File: src/rtl/wb_stage_if.sv
// wb_stage_if: retire, load-data and register-file write signals of the writeback stage.
// The byp_* bypass signals exist only when WB_BYPASS_EN is defined.
`ifndef FULLW
`define FULLW 32
`endif
interface wb_stage_if #(parameter int ADDR_WIDTH = 4);
    logic                  in_valid;
    logic                  in_we;
    logic                  in_is_load;
    logic                  in_is_byte;
    logic [1:0]            in_byte_sel;
    logic [ADDR_WIDTH-1:0] in_wa;
    logic [`FULLW-1:0]     in_alu;
    logic                  mem_rvalid;
    logic [`FULLW-1:0]     mem_rdata;
    logic                  stall;
    logic                  rf_we;
    logic [ADDR_WIDTH-1:0] rf_wa;
    logic [`FULLW-1:0]     rf_wd;
    logic                  err;
`ifdef WB_BYPASS_EN
    logic                  byp_valid;
    logic [ADDR_WIDTH-1:0] byp_wa;
    logic [`FULLW-1:0]     byp_wd;
    modport master(output in_valid, in_we, in_is_load, in_is_byte, in_byte_sel, in_wa, in_alu,
                   mem_rvalid, mem_rdata,
                   input stall, rf_we, rf_wa, rf_wd, err, byp_valid, byp_wa, byp_wd);
    modport slave(input in_valid, in_we, in_is_load, in_is_byte, in_byte_sel, in_wa, in_alu,
                  mem_rvalid, mem_rdata,
                  output stall, rf_we, rf_wa, rf_wd, err, byp_valid, byp_wa, byp_wd);
`else
    modport master(output in_valid, in_we, in_is_load, in_is_byte, in_byte_sel, in_wa, in_alu,
                   mem_rvalid, mem_rdata,
                   input stall, rf_we, rf_wa, rf_wd, err);
    modport slave(input in_valid, in_we, in_is_load, in_is_byte, in_byte_sel, in_wa, in_alu,
                  mem_rvalid, mem_rdata,
                  output stall, rf_we, rf_wa, rf_wd, err);
`endif
endinterface

File: src/rtl/wb_stage.sv
// wb_stage: writeback stage feeding the register file; waits for load data, extracts LDRB bytes.
// Optional WB_BYPASS_EN adds a one-cycle-delayed copy of the write port for read bypassing.
`ifndef FULLW
`define FULLW 32
`endif
module wb_stage #(
    parameter int ADDR_WIDTH   = 4,
    parameter int LOAD_TIMEOUT = 15
) (
    input  logic        clk,
    input  logic        reset,
    input  logic        en,
    wb_stage_if.slave   bus
);
    localparam int CW = $clog2(LOAD_TIMEOUT) + 1;
    typedef enum logic {IDLE, WAIT_LOAD} state_t;
    state_t                r_state;
    logic [CW-1:0]         r_cnt;
    logic                  r_we_q;
    logic                  r_err;
    logic                  r_ld_we;
    logic                  r_ld_byte;
    logic [1:0]            r_ld_sel;
    logic [ADDR_WIDTH-1:0] r_ld_wa;
    logic [ADDR_WIDTH-1:0] r_wa;
    logic [`FULLW-1:0]     r_wd;
    logic [7:0]            w_byte;
    logic [`FULLW-1:0]     w_ld_data;
    // Big-endian byte order: sel 0 is the most significant byte
    assign w_byte    = bus.mem_rdata[{~r_ld_sel, 3'b000} +: 8];
    assign w_ld_data = r_ld_byte ? {{(`FULLW-8){1'b0}}, w_byte} : bus.mem_rdata;
    assign bus.stall = (r_state == WAIT_LOAD);
    assign bus.rf_we = r_we_q & en;
    assign bus.rf_wa = r_wa;
    assign bus.rf_wd = r_wd;
    assign bus.err   = r_err;
`ifdef WB_BYPASS_EN
    logic                  r_byp_valid;
    logic [ADDR_WIDTH-1:0] r_byp_wa;
    logic [`FULLW-1:0]     r_byp_wd;
    assign bus.byp_valid = r_byp_valid;
    assign bus.byp_wa    = r_byp_wa;
    assign bus.byp_wd    = r_byp_wd;
    always_ff @(posedge clk or negedge reset) begin
        if (!reset) begin
            r_byp_valid <= 1'b0;
            r_byp_wa    <= '0;
            r_byp_wd    <= '0;
        end else if (en) begin
            r_byp_valid <= r_we_q;
            r_byp_wa    <= r_wa;
            r_byp_wd    <= r_wd;
        end
    end
`endif
    always_ff @(posedge clk or negedge reset) begin
        if (!reset) begin
            r_state   <= IDLE;
            r_cnt     <= '0;
            r_we_q    <= 1'b0;
            r_err     <= 1'b0;
            r_ld_we   <= 1'b0;
            r_ld_byte <= 1'b0;
            r_ld_sel  <= '0;
            r_ld_wa   <= '0;
            r_wa      <= '0;
            r_wd      <= '0;
        end else if (en) begin
            r_we_q <= 1'b0;
            if (r_state == IDLE) begin
                if (bus.in_valid && bus.in_is_load) begin
                    r_state   <= WAIT_LOAD;
                    r_cnt     <= '0;
                    r_ld_we   <= bus.in_we;
                    r_ld_byte <= bus.in_is_byte;
                    r_ld_sel  <= bus.in_byte_sel;
                    r_ld_wa   <= bus.in_wa;
                end else if (bus.in_valid && bus.in_we) begin
                    r_we_q <= 1'b1;
                    r_wa   <= bus.in_wa;
                    r_wd   <= bus.in_alu;
                end
            end else if (bus.mem_rvalid) begin
                r_state <= IDLE;
                r_we_q  <= r_ld_we;
                r_wa    <= r_ld_wa;
                r_wd    <= w_ld_data;
            end else if (r_cnt == CW'(LOAD_TIMEOUT - 1)) begin
                r_state <= IDLE;
                r_err   <= 1'b1;
            end else begin
                r_cnt <= r_cnt + 1'b1;
            end
        end
    end
endmodule

File: src/flat_wrapper.sv
// flat-port wrapper written by rule: the top's interface ports become plain ports
module wb_stage_flat 
#(
    parameter int ADDR_WIDTH   = 4,
    parameter int LOAD_TIMEOUT = 15
)
  (clk, reset, en, bus_in_valid, bus_in_we, bus_in_is_load, bus_in_is_byte, bus_in_byte_sel, bus_in_wa, bus_in_alu, bus_mem_rvalid, bus_mem_rdata, bus_stall, bus_rf_we, bus_rf_wa, bus_rf_wd, bus_err);
  wb_stage_if #(.ADDR_WIDTH(ADDR_WIDTH)) bus_i ();
  input  logic clk;
  input  logic reset;
  input  logic en;
  input wire logic [$bits(bus_i.in_valid)-1:0] bus_in_valid;
  input wire logic [$bits(bus_i.in_we)-1:0] bus_in_we;
  input wire logic [$bits(bus_i.in_is_load)-1:0] bus_in_is_load;
  input wire logic [$bits(bus_i.in_is_byte)-1:0] bus_in_is_byte;
  input wire logic [$bits(bus_i.in_byte_sel)-1:0] bus_in_byte_sel;
  input wire logic [$bits(bus_i.in_wa)-1:0] bus_in_wa;
  input wire logic [$bits(bus_i.in_alu)-1:0] bus_in_alu;
  input wire logic [$bits(bus_i.mem_rvalid)-1:0] bus_mem_rvalid;
  input wire logic [$bits(bus_i.mem_rdata)-1:0] bus_mem_rdata;
  output wire logic [$bits(bus_i.stall)-1:0] bus_stall;
  output wire logic [$bits(bus_i.rf_we)-1:0] bus_rf_we;
  output wire logic [$bits(bus_i.rf_wa)-1:0] bus_rf_wa;
  output wire logic [$bits(bus_i.rf_wd)-1:0] bus_rf_wd;
  output wire logic [$bits(bus_i.err)-1:0] bus_err;
  assign bus_i.in_valid = bus_in_valid;
  assign bus_i.in_we = bus_in_we;
  assign bus_i.in_is_load = bus_in_is_load;
  assign bus_i.in_is_byte = bus_in_is_byte;
  assign bus_i.in_byte_sel = bus_in_byte_sel;
  assign bus_i.in_wa = bus_in_wa;
  assign bus_i.in_alu = bus_in_alu;
  assign bus_i.mem_rvalid = bus_mem_rvalid;
  assign bus_i.mem_rdata = bus_mem_rdata;
  assign bus_stall = bus_i.stall;
  assign bus_rf_we = bus_i.rf_we;
  assign bus_rf_wa = bus_i.rf_wa;
  assign bus_rf_wd = bus_i.rf_wd;
  assign bus_err = bus_i.err;
  wb_stage #(.ADDR_WIDTH(ADDR_WIDTH), .LOAD_TIMEOUT(LOAD_TIMEOUT)) u_core (.clk(clk), .reset(reset), .en(en), .bus(bus_i));
endmodule
File: config.mk
export PLATFORM = asap7
export DESIGN_NAME = wb_stage_flat
export DESIGN_NICKNAME = d
export VERILOG_FILES = /design/src/rtl/wb_stage_if.sv /design/src/rtl/wb_stage.sv /design/src/flat_wrapper.sv
export SDC_FILE = /design/constraint.sdc
export NUM_CORES = 1
export LEC_CHECK = 0
export ABC_AREA = 1
export BUFFER_PORTS_ARGS = -buffer_cell BUFx4_ASAP7_75t_R
export CORE_MARGIN = 1.2
export CORE_UTILIZATION = 50
export CORNER = BC
export DETAILED_ROUTE_END_ITERATION = 6
export GPL_TIMING_DRIVEN = 1
export PLACE_DENSITY = 0.83
export SLEW_MARGIN = 40
export SYNTH_ARGS = -nofsm -noshare
export SYNTH_HDL_FRONTEND = slang
export SYNTH_SLANG_ARGS = --single-unit
File: constraint.sdc
# times in ps, capacitances in fF
create_clock -name clk -period 480 [get_ports clk]
set_clock_uncertainty 20 [all_clocks]
set_input_delay 0 -clock clk [delete_from_list [all_inputs] [get_ports clk]]
set_output_delay 0 -clock clk [all_outputs]
set_load 1 [all_outputs]
==> results.md, run 1 <==
- PortBufs: 116
- Final worst path period need: between 300 and 400 ps
- RSZ-0062 raised after global routing: false
- Starting Density: 51.4%
- GRT Overall Usage: 10.2%
- Fill cell total of the finished layout: 333
- Share of layout cells above drive strength 1: 54.5%
- Seq. cell area: between 15 and 20 um^2
- CTS HTree Levels: 2
- Worst path bufs/invs: 5
- CP max stage delay: 87 ps
- Clock Tree Root: BUFx2
- Mapped Avg Cell Area: ~0.14 um^2
- Synth unique cells: 28
- CP max FO: 14
- Max-Cap Viols: 0
- Number of DRC markers in iteration 0: between 80 and 90
- VDD IR max: approximately 3800 uV
- Routed wire length: approximately 1.7 mm
- WP data required: slightly below 500 ps
- Hold EP: u_core.bus.rf_wd[27]$_DFFE_PN0P_
- Period utilization: roughly 64%
- Setup Buffers After CTS: 0
- Antenna cells: 0
- Num CTS Buffers: 5
- Drt drc: 0
- DRT Pass-1 Iters: 4
- Slowest stage cell, crit path: DFFASRHQNx1
- Crit path setup slack, layout: 172 ps
- Total grt overflow: 0
- Worst Hold Depth: 7
- Worst r2r src: u_core.r_ld_sel[0]$_DFFE_PN0P_
- Yosys warning total: 1
- Seq cells post-synth: 52
- Crit end category: flip-flop
- Mapped Cells: 356
- Achievable Freq: 3.24 GHz
- Clk slew on worst S/H paths: ~39 ps
- Final #Nets: approximately 840
- Crit Path Class: flip-flop to flip-flop
- M4 usage: 2.60%
- Routability cong.: 0.558
- Slew Limit Fails: 0
- M2 Use GR: 21.3%
- Multi-input gate area: 24.5 um^2
- R2R cell count: 9
- Util after Layout: between 80% and 90%
- Chip height: 12.3 um
- DIE AREA: 151 um^2
- Clk buf depth: 2
- # rows: 36
- Cell Area, Synth: 49.1 um^2
- Number of clock sinks: 52
- Busiest grt layer: M3
- Post-Route Setup TNS: 0 ps
- Pleak: between 40 and 50 nW
- Most frequent CP cell: BUFx2
- Die W: 12.3 um
- Sequential area share after synthesis: 40.2%
- # resized after CTS: 0
- Pre-CTS setup slack: 215 ps
- Vias/cell: between 6 and 7
- Area grow syn2layout: 69.2%
- Status: completed
- CP Data Arrival Time: 320 ps
- Routing usage on M3: 22.6%
- Slew @ Worst Pin: 108 ps
- Placeable Area: between 90 and 100 um^2
- Worst r2r dst: u_core.bus.rf_wd[1]$_DFFE_PN0P_
- Crit-path cells: INVx1 > AO21x1 > AND2x2 > BUFx2 > OAI21x1 > BUFx2 > AOI21x1 > BUFx2 > BUFx2
- Via count: 5,202
- I/O pins: 117
- Mean routed wirelength per cell: 2.00 um
- Final Setup Violations: 0
- Fin. Hold Viols: 0
- FF-to-FF setup slack: 172 ps
- Crit start category: flip-flop
- Pin count of the biggest net entering global routing: 53
- Async SR Flop Fraction: 100%
- Hold Path Origin: bus_mem_rdata[27]
- Vias in the first global route: 4,267
- Dpl hpwl: 891 um
- Commonest non-fill, non-tap cell in the layout: BUFx2
- P per Cell Area: just under 10,000 nW/um^2
- TritonCTS clock tree: done
- ANT nets after route: 0
- Main synth FF type: DFFASRHQNx1
- Worst min-delay path category: input port to flip-flop
- First-pass GRT wire length: between 1.5 and 2 mm
- Relative slew slack: 66.2%
- Worst skew pair latency: 46 ps
- Worst path top cell family by delay: flip-flops
- Most frequent cells in the layout: 257 x BUFx2, 116 x BUFx4, 52 x OAI21x1, 52 x DFFASRHQNx1, 52 x TIEHIx1
## sequential cells by signal (all words and copies together), names as in the netlist
name              count
u_core.r_we_q         1
u_core.r_ld_we        1
u_core.bus.rf_wa      4
u_core.bus.stall      1
u_core.r_ld_byte      1
u_core.r_cnt          5
u_core.r_ld_sel       2
u_core.bus.err        1
u_core.r_ld_wa        4
u_core.bus.rf_wd     32
## power by group
part            total, W  internal, W  switching, W  leakage [nW]
Clock          0.0000960    0.0000400     0.0000560         0.680
Sequential      0.000275     0.000222     0.0000537          5.95
Combinational   0.000452     0.000255      0.000196          37.7
## worst register-to-register path, stage delays in order, from the launching register on
cell and delay [ps]:
DFFASRHQNx1 87, INVx1 31, AO21x1 59, AND2x2 26, BUFx2 14, OAI21x1 6
BUFx2 16, AOI21x1 8, BUFx2 14, BUFx2 13
## metrics by stage
| stage | std cells | instance area (um^2) | hold WS, ps | total power (W) |
|---|---|---|---|---|
| 2_1_floorplan | 407 | 51.3 | -36.9 | 0.000484 |
| 3_3_place_gp | 575 | 63.2 | 1.24 | 0.000597 |
| 3_5_place_dp | 575 | 63.2 | 0.320 | 0.000602 |
| 4_1_cts | 700 | 72.6 | -33.9 | 0.000741 |
| 5_1_grt | 837 | 83.0 | -1.68 | 0.000846 |
| 6_report | 837 | 83.0 | 0.368 | 0.000823 |
## Yosys cell counts (8+ instances only)
master,n,area [um^2]
OAI21x1,52,6.07
BUFx6f,8,1.17
AO21x1,8,0.700
INVx1,51,2.23
AOI21x1,16,1.87
NAND2x1,48,4.20
BUFx2,10,0.729
AO22x1,24,3.15
DFFASRHQNx1,52,19.7
OA21x2,8,0.816
NOR2x1,23,2.01
AND2x2,17,1.49
## kinds of logic (layout without fill, tap and decap cells)
group	after synthesis	after routing	share of synthesized area, %
flops	52	52	40.2
compound gates	117	117	28.3
other cells	1	52	0.0891
buf+inv	77	435	9.89
xor+xnor	1	1	0.327
simple gates	108	108	21.2
## how the worst max path moves through the flow
stage	slack [ps]	to	cells past startpoint	start
6_report	172	u_core.bus.rf_wd[1]$_DFFE_PN0P_	9	u_core.r_ld_sel[0]$_DFFE_PN0P_
5_1_grt	167	u_core.bus.rf_wd[1]$_DFFE_PN0P_	9	u_core.r_ld_sel[0]$_DFFE_PN0P_
4_1_cts	188	u_core.bus.rf_wd[9]$_DFFE_PN0P_	9	u_core.bus.stall$_DFFE_PN0P_
3_5_place_dp	215	u_core.bus.rf_wd[11]$_DFFE_PN0P_	7	u_core.bus.stall$_DFFE_PN0P_
3_3_place_gp	218	u_core.bus.rf_wd[8]$_DFFE_PN0P_	7	u_core.bus.stall$_DFFE_PN0P_
2_1_floorplan	291	u_core.bus.rf_wd[0]$_DFFE_PN0P_	8	u_core.bus.stall$_DFFE_PN0P_
## final cells by class
cell class	instances	area share, %
timing repair buffer	373	37.5
multi-input combinational	226	29.5
sequential	52	23.7
inverter	54	3.00
tie	52	2.74
tap	72	2.53
clock buffer	7	0.930
clock inverter	1	0.123
## routing by layer
metal	share of wire (%)	vias to the layer above	wire [um]
M1	-	1917	-
M2	28	2718	472
M3	55	478	923
M4	11	89	188
M5	5.1	0	85
M6	0	0	0
M7	0	-	0
## timing repair
| action | in CTS | in global routing |
|---|---|---|
| hold buffers | 117 | 135 |
| endpoints found under the hold margin | 104 | 64 |
| endpoints found under the setup margin | 0 | 0 |
(Power assumes the default switching activity.)
==> run 2: changes to the inputs <==
CORE_UTILIZATION = 48   (was 50)
PLACE_DENSITY = 0.84   (was 0.83)
clock period = 270 ps   (was 480 ps; I/O delays follow)
==> run 2 against run 1 <==
Against the previous run:
- worst hold slack better by 0.52 ps
- sequential share of layout area down 0.17 points
- sequential power rose by 72%
- critical path depth increased by 1
- critical path type unchanged
- final area grew 0.72%
- combinational power rose by 81%
- count of clock-buffer cells in the layout is 1 lower
- clock power increased by 66%
- total power grew 76%
- wire length fell by 1.7%
==> results.md, run 2 (synthesized netlist as in run 1, its figures left out) <==
- P_int: 0.000910 W
- Num CTS Buffers: 5
- Slew @ Worst Pin: 103 ps
- First-pass GRT wire length: 2.05 mm
- Number of DRC markers in iteration 0: 85
- Slowest stage cell, crit path: DFFASRHQNx1
- Worst path bufs/invs: 5
- CP max FO: 30
- Total grt overflow: 0
- Die W: 12.5 um
- Chip height: approximately 13 um
- Number of clock sinks: 52
- Share of layout cells above drive strength 1: 55.0%
- ANT nets after route: 0
- Worst skew pair latency: between 40 and 50 ps
- Fill cell total of the finished layout: 335
- Area grow syn2layout: 70.4%
- Final #Nets: 850
- CP max stage delay: 48 ps
- Routability cong.: 0.562
- # rows: 36
- Sequential power share: 32.6%
- DIE AREA: 157 um^2
- Clock Tree Root: BUFx2
- Pre-CTS setup slack: 47.1 ps
- Starting Density: 50.3%
- VDD IR max: 7200 uV
- Drt drc: 0
- Clk buf depth: 2
- Net Sw Frac: 37.3%
- Crit path setup slack, layout: 13.7 ps
- Final Setup Violations: 0
- CP Data Arrival Time: 270 ps
- Crit Path Class: flip-flop to flip-flop
- Pleak: roughly 45 nW
- Post-Route Setup TNS: 0 ps
- Via count: 5,115
- Slew Limit Fails: 0
- Most frequent CP cell: BUFx2
- RSZ-0062 raised after global routing: false
- PortBufs: 116
- Dpl hpwl: ~920 um
- Comb pwr share: 56.5%
- Worst min-delay path category: input port to flip-flop
- CTS HTree Levels: 2
- Commonest non-fill, non-tap cell in the layout: BUFx2
- Routed wire length: 1.64 mm
- Crit end category: flip-flop
- WP data required: 284 ps
- # resized after CTS: 0
- Most frequent cells in the layout: 260 x BUFx2, 116 x BUFx4, 52 x OAI21x1, 52 x DFFASRHQNx1, 52 x TIEHIx1
- Psw: 0.000540 W
- Vias in the first global route: 4,200
- DRT Pass-1 Iters: 4
- Crit-path cells: BUFx6f > AND3x1 > BUFx2 > NAND2x1 > AOI21x1 > BUFx3 > NAND2x1 > BUFx2 > OAI21x1 > BUFx2
- Max-Cap Viols: 0
- Vias/cell: 6.05
- Antenna cells: 0
- Worst path top cell family by delay: buffers and inverters
- Period utilization: 94.9%
- Mean routed wirelength per cell: 1.94 um
- Crit start category: flip-flop
- Pin count of the biggest net entering global routing: 53
- Max reg flops: 32
- Status: completed
- TritonCTS clock tree: done
- Clock share of power: 10.9%
- P per Cell Area: 17,300 nW/um^2
- Relative slew slack: between 60% and 70%
- GRT Overall Usage: between 10% and 20%
- I/O pins: 117
- Final worst path period need: 256 ps
- Achievable Freq: between 3 and 4 GHz
- Placeable Area: 97.6 um^2
- Clk slew on worst S/H paths: 39 ps
- Fin. Hold Viols: 0
[run 2: metal layers]
metal / vias to the layer above / wire length, um / global-route usage (%)
M2: 2668 / 471 / 22.2
M3: 434 / 871 / 21.5
M7: - / 0 / 0
M4: 80 / 209 / 3.11
M1: 1933 / - / -
M6: 0 / 0 / 0
M5: 0 / 88 / 3.37
[run 2: final cells by class]
cell class	instances	area [um^2]	area share, %
timing repair buffer	381	31.8	38.1
tie	52	2.27	2.72
sequential	52	19.7	23.6
tap	72	2.10	2.51
clock inverter	2	0.160	0.192
clock buffer	6	0.598	0.715
multi-input combinational	226	24.5	29.3
inverter	54	2.49	2.98
[run 2: power groups by stage]
stage	registers, W	logic (W)	clock network [W]
after floorplan	0.000467	0.000394	0
after CTS	0.000471	0.000686	0.000154
after global routing	0.000477	0.000850	0.000165
final	0.000473	0.000819	0.000159
after detailed placement	0.000479	0.000596	0
after global placement	0.000477	0.000589	0
[run 2: final timing paths]
path | endpoint | cells after the start | from | slack, ps
worst max register to register | u_core.bus.rf_wd[16]$_DFFE_PN0P_ | 10 | u_core.bus.stall$_DFFE_PN0P_ | 14
min in group asynchronous | u_core.bus.rf_wd[4]$_DFFE_PN0P_ | 8 | reset | 11
worst min register to register | u_core.bus.rf_wa[1]$_DFFE_PN0P_ | 1 | u_core.bus.rf_wa[1]$_DFFE_PN0P_ | 19
max in group asynchronous | u_core.bus.stall$_DFFE_PN0P_ | 10 | reset | 146
worst min-delay path | u_core.bus.rf_wd[12]$_DFFE_PN0P_ | 7 | bus_mem_rdata[12] | 0.9
worst max-delay path | u_core.bus.rf_wd[16]$_DFFE_PN0P_ | 10 | u_core.bus.stall$_DFFE_PN0P_ | 14
[run 2: through the flow]
stage                     instance area, um^2  hold slack, ps  cells  utilization (%)  total power (W)
final                                    83.6           0.893    845             85.7          0.00145
after global routing                     83.6           0.301    845             85.7          0.00149
after CTS                                73.1           -34.0    708             74.9          0.00131
after detailed placement                 63.5          -0.466    579             65.1          0.00107
after global placement                   63.5            1.02    579             65.1          0.00107
after floorplan                          51.3           -36.9    407                -         0.000861
[run 2: what timing repair did]
item / 4_1_cts / 5_1_grt
setup buffers: 0 / 1
endpoints found under the setup margin: 0 / 1
hold endpoints to repair: 104 / 68
hold buffers: 121 / 134
[run 2: tightest hold or removal path, delay by kind of cell]
kind / cells / cell delay, ps
buffers and inverters: 4 / 55
AOI/OAI and AO/OA: 2 / 19
and+or+nand+nor: 1 / 7
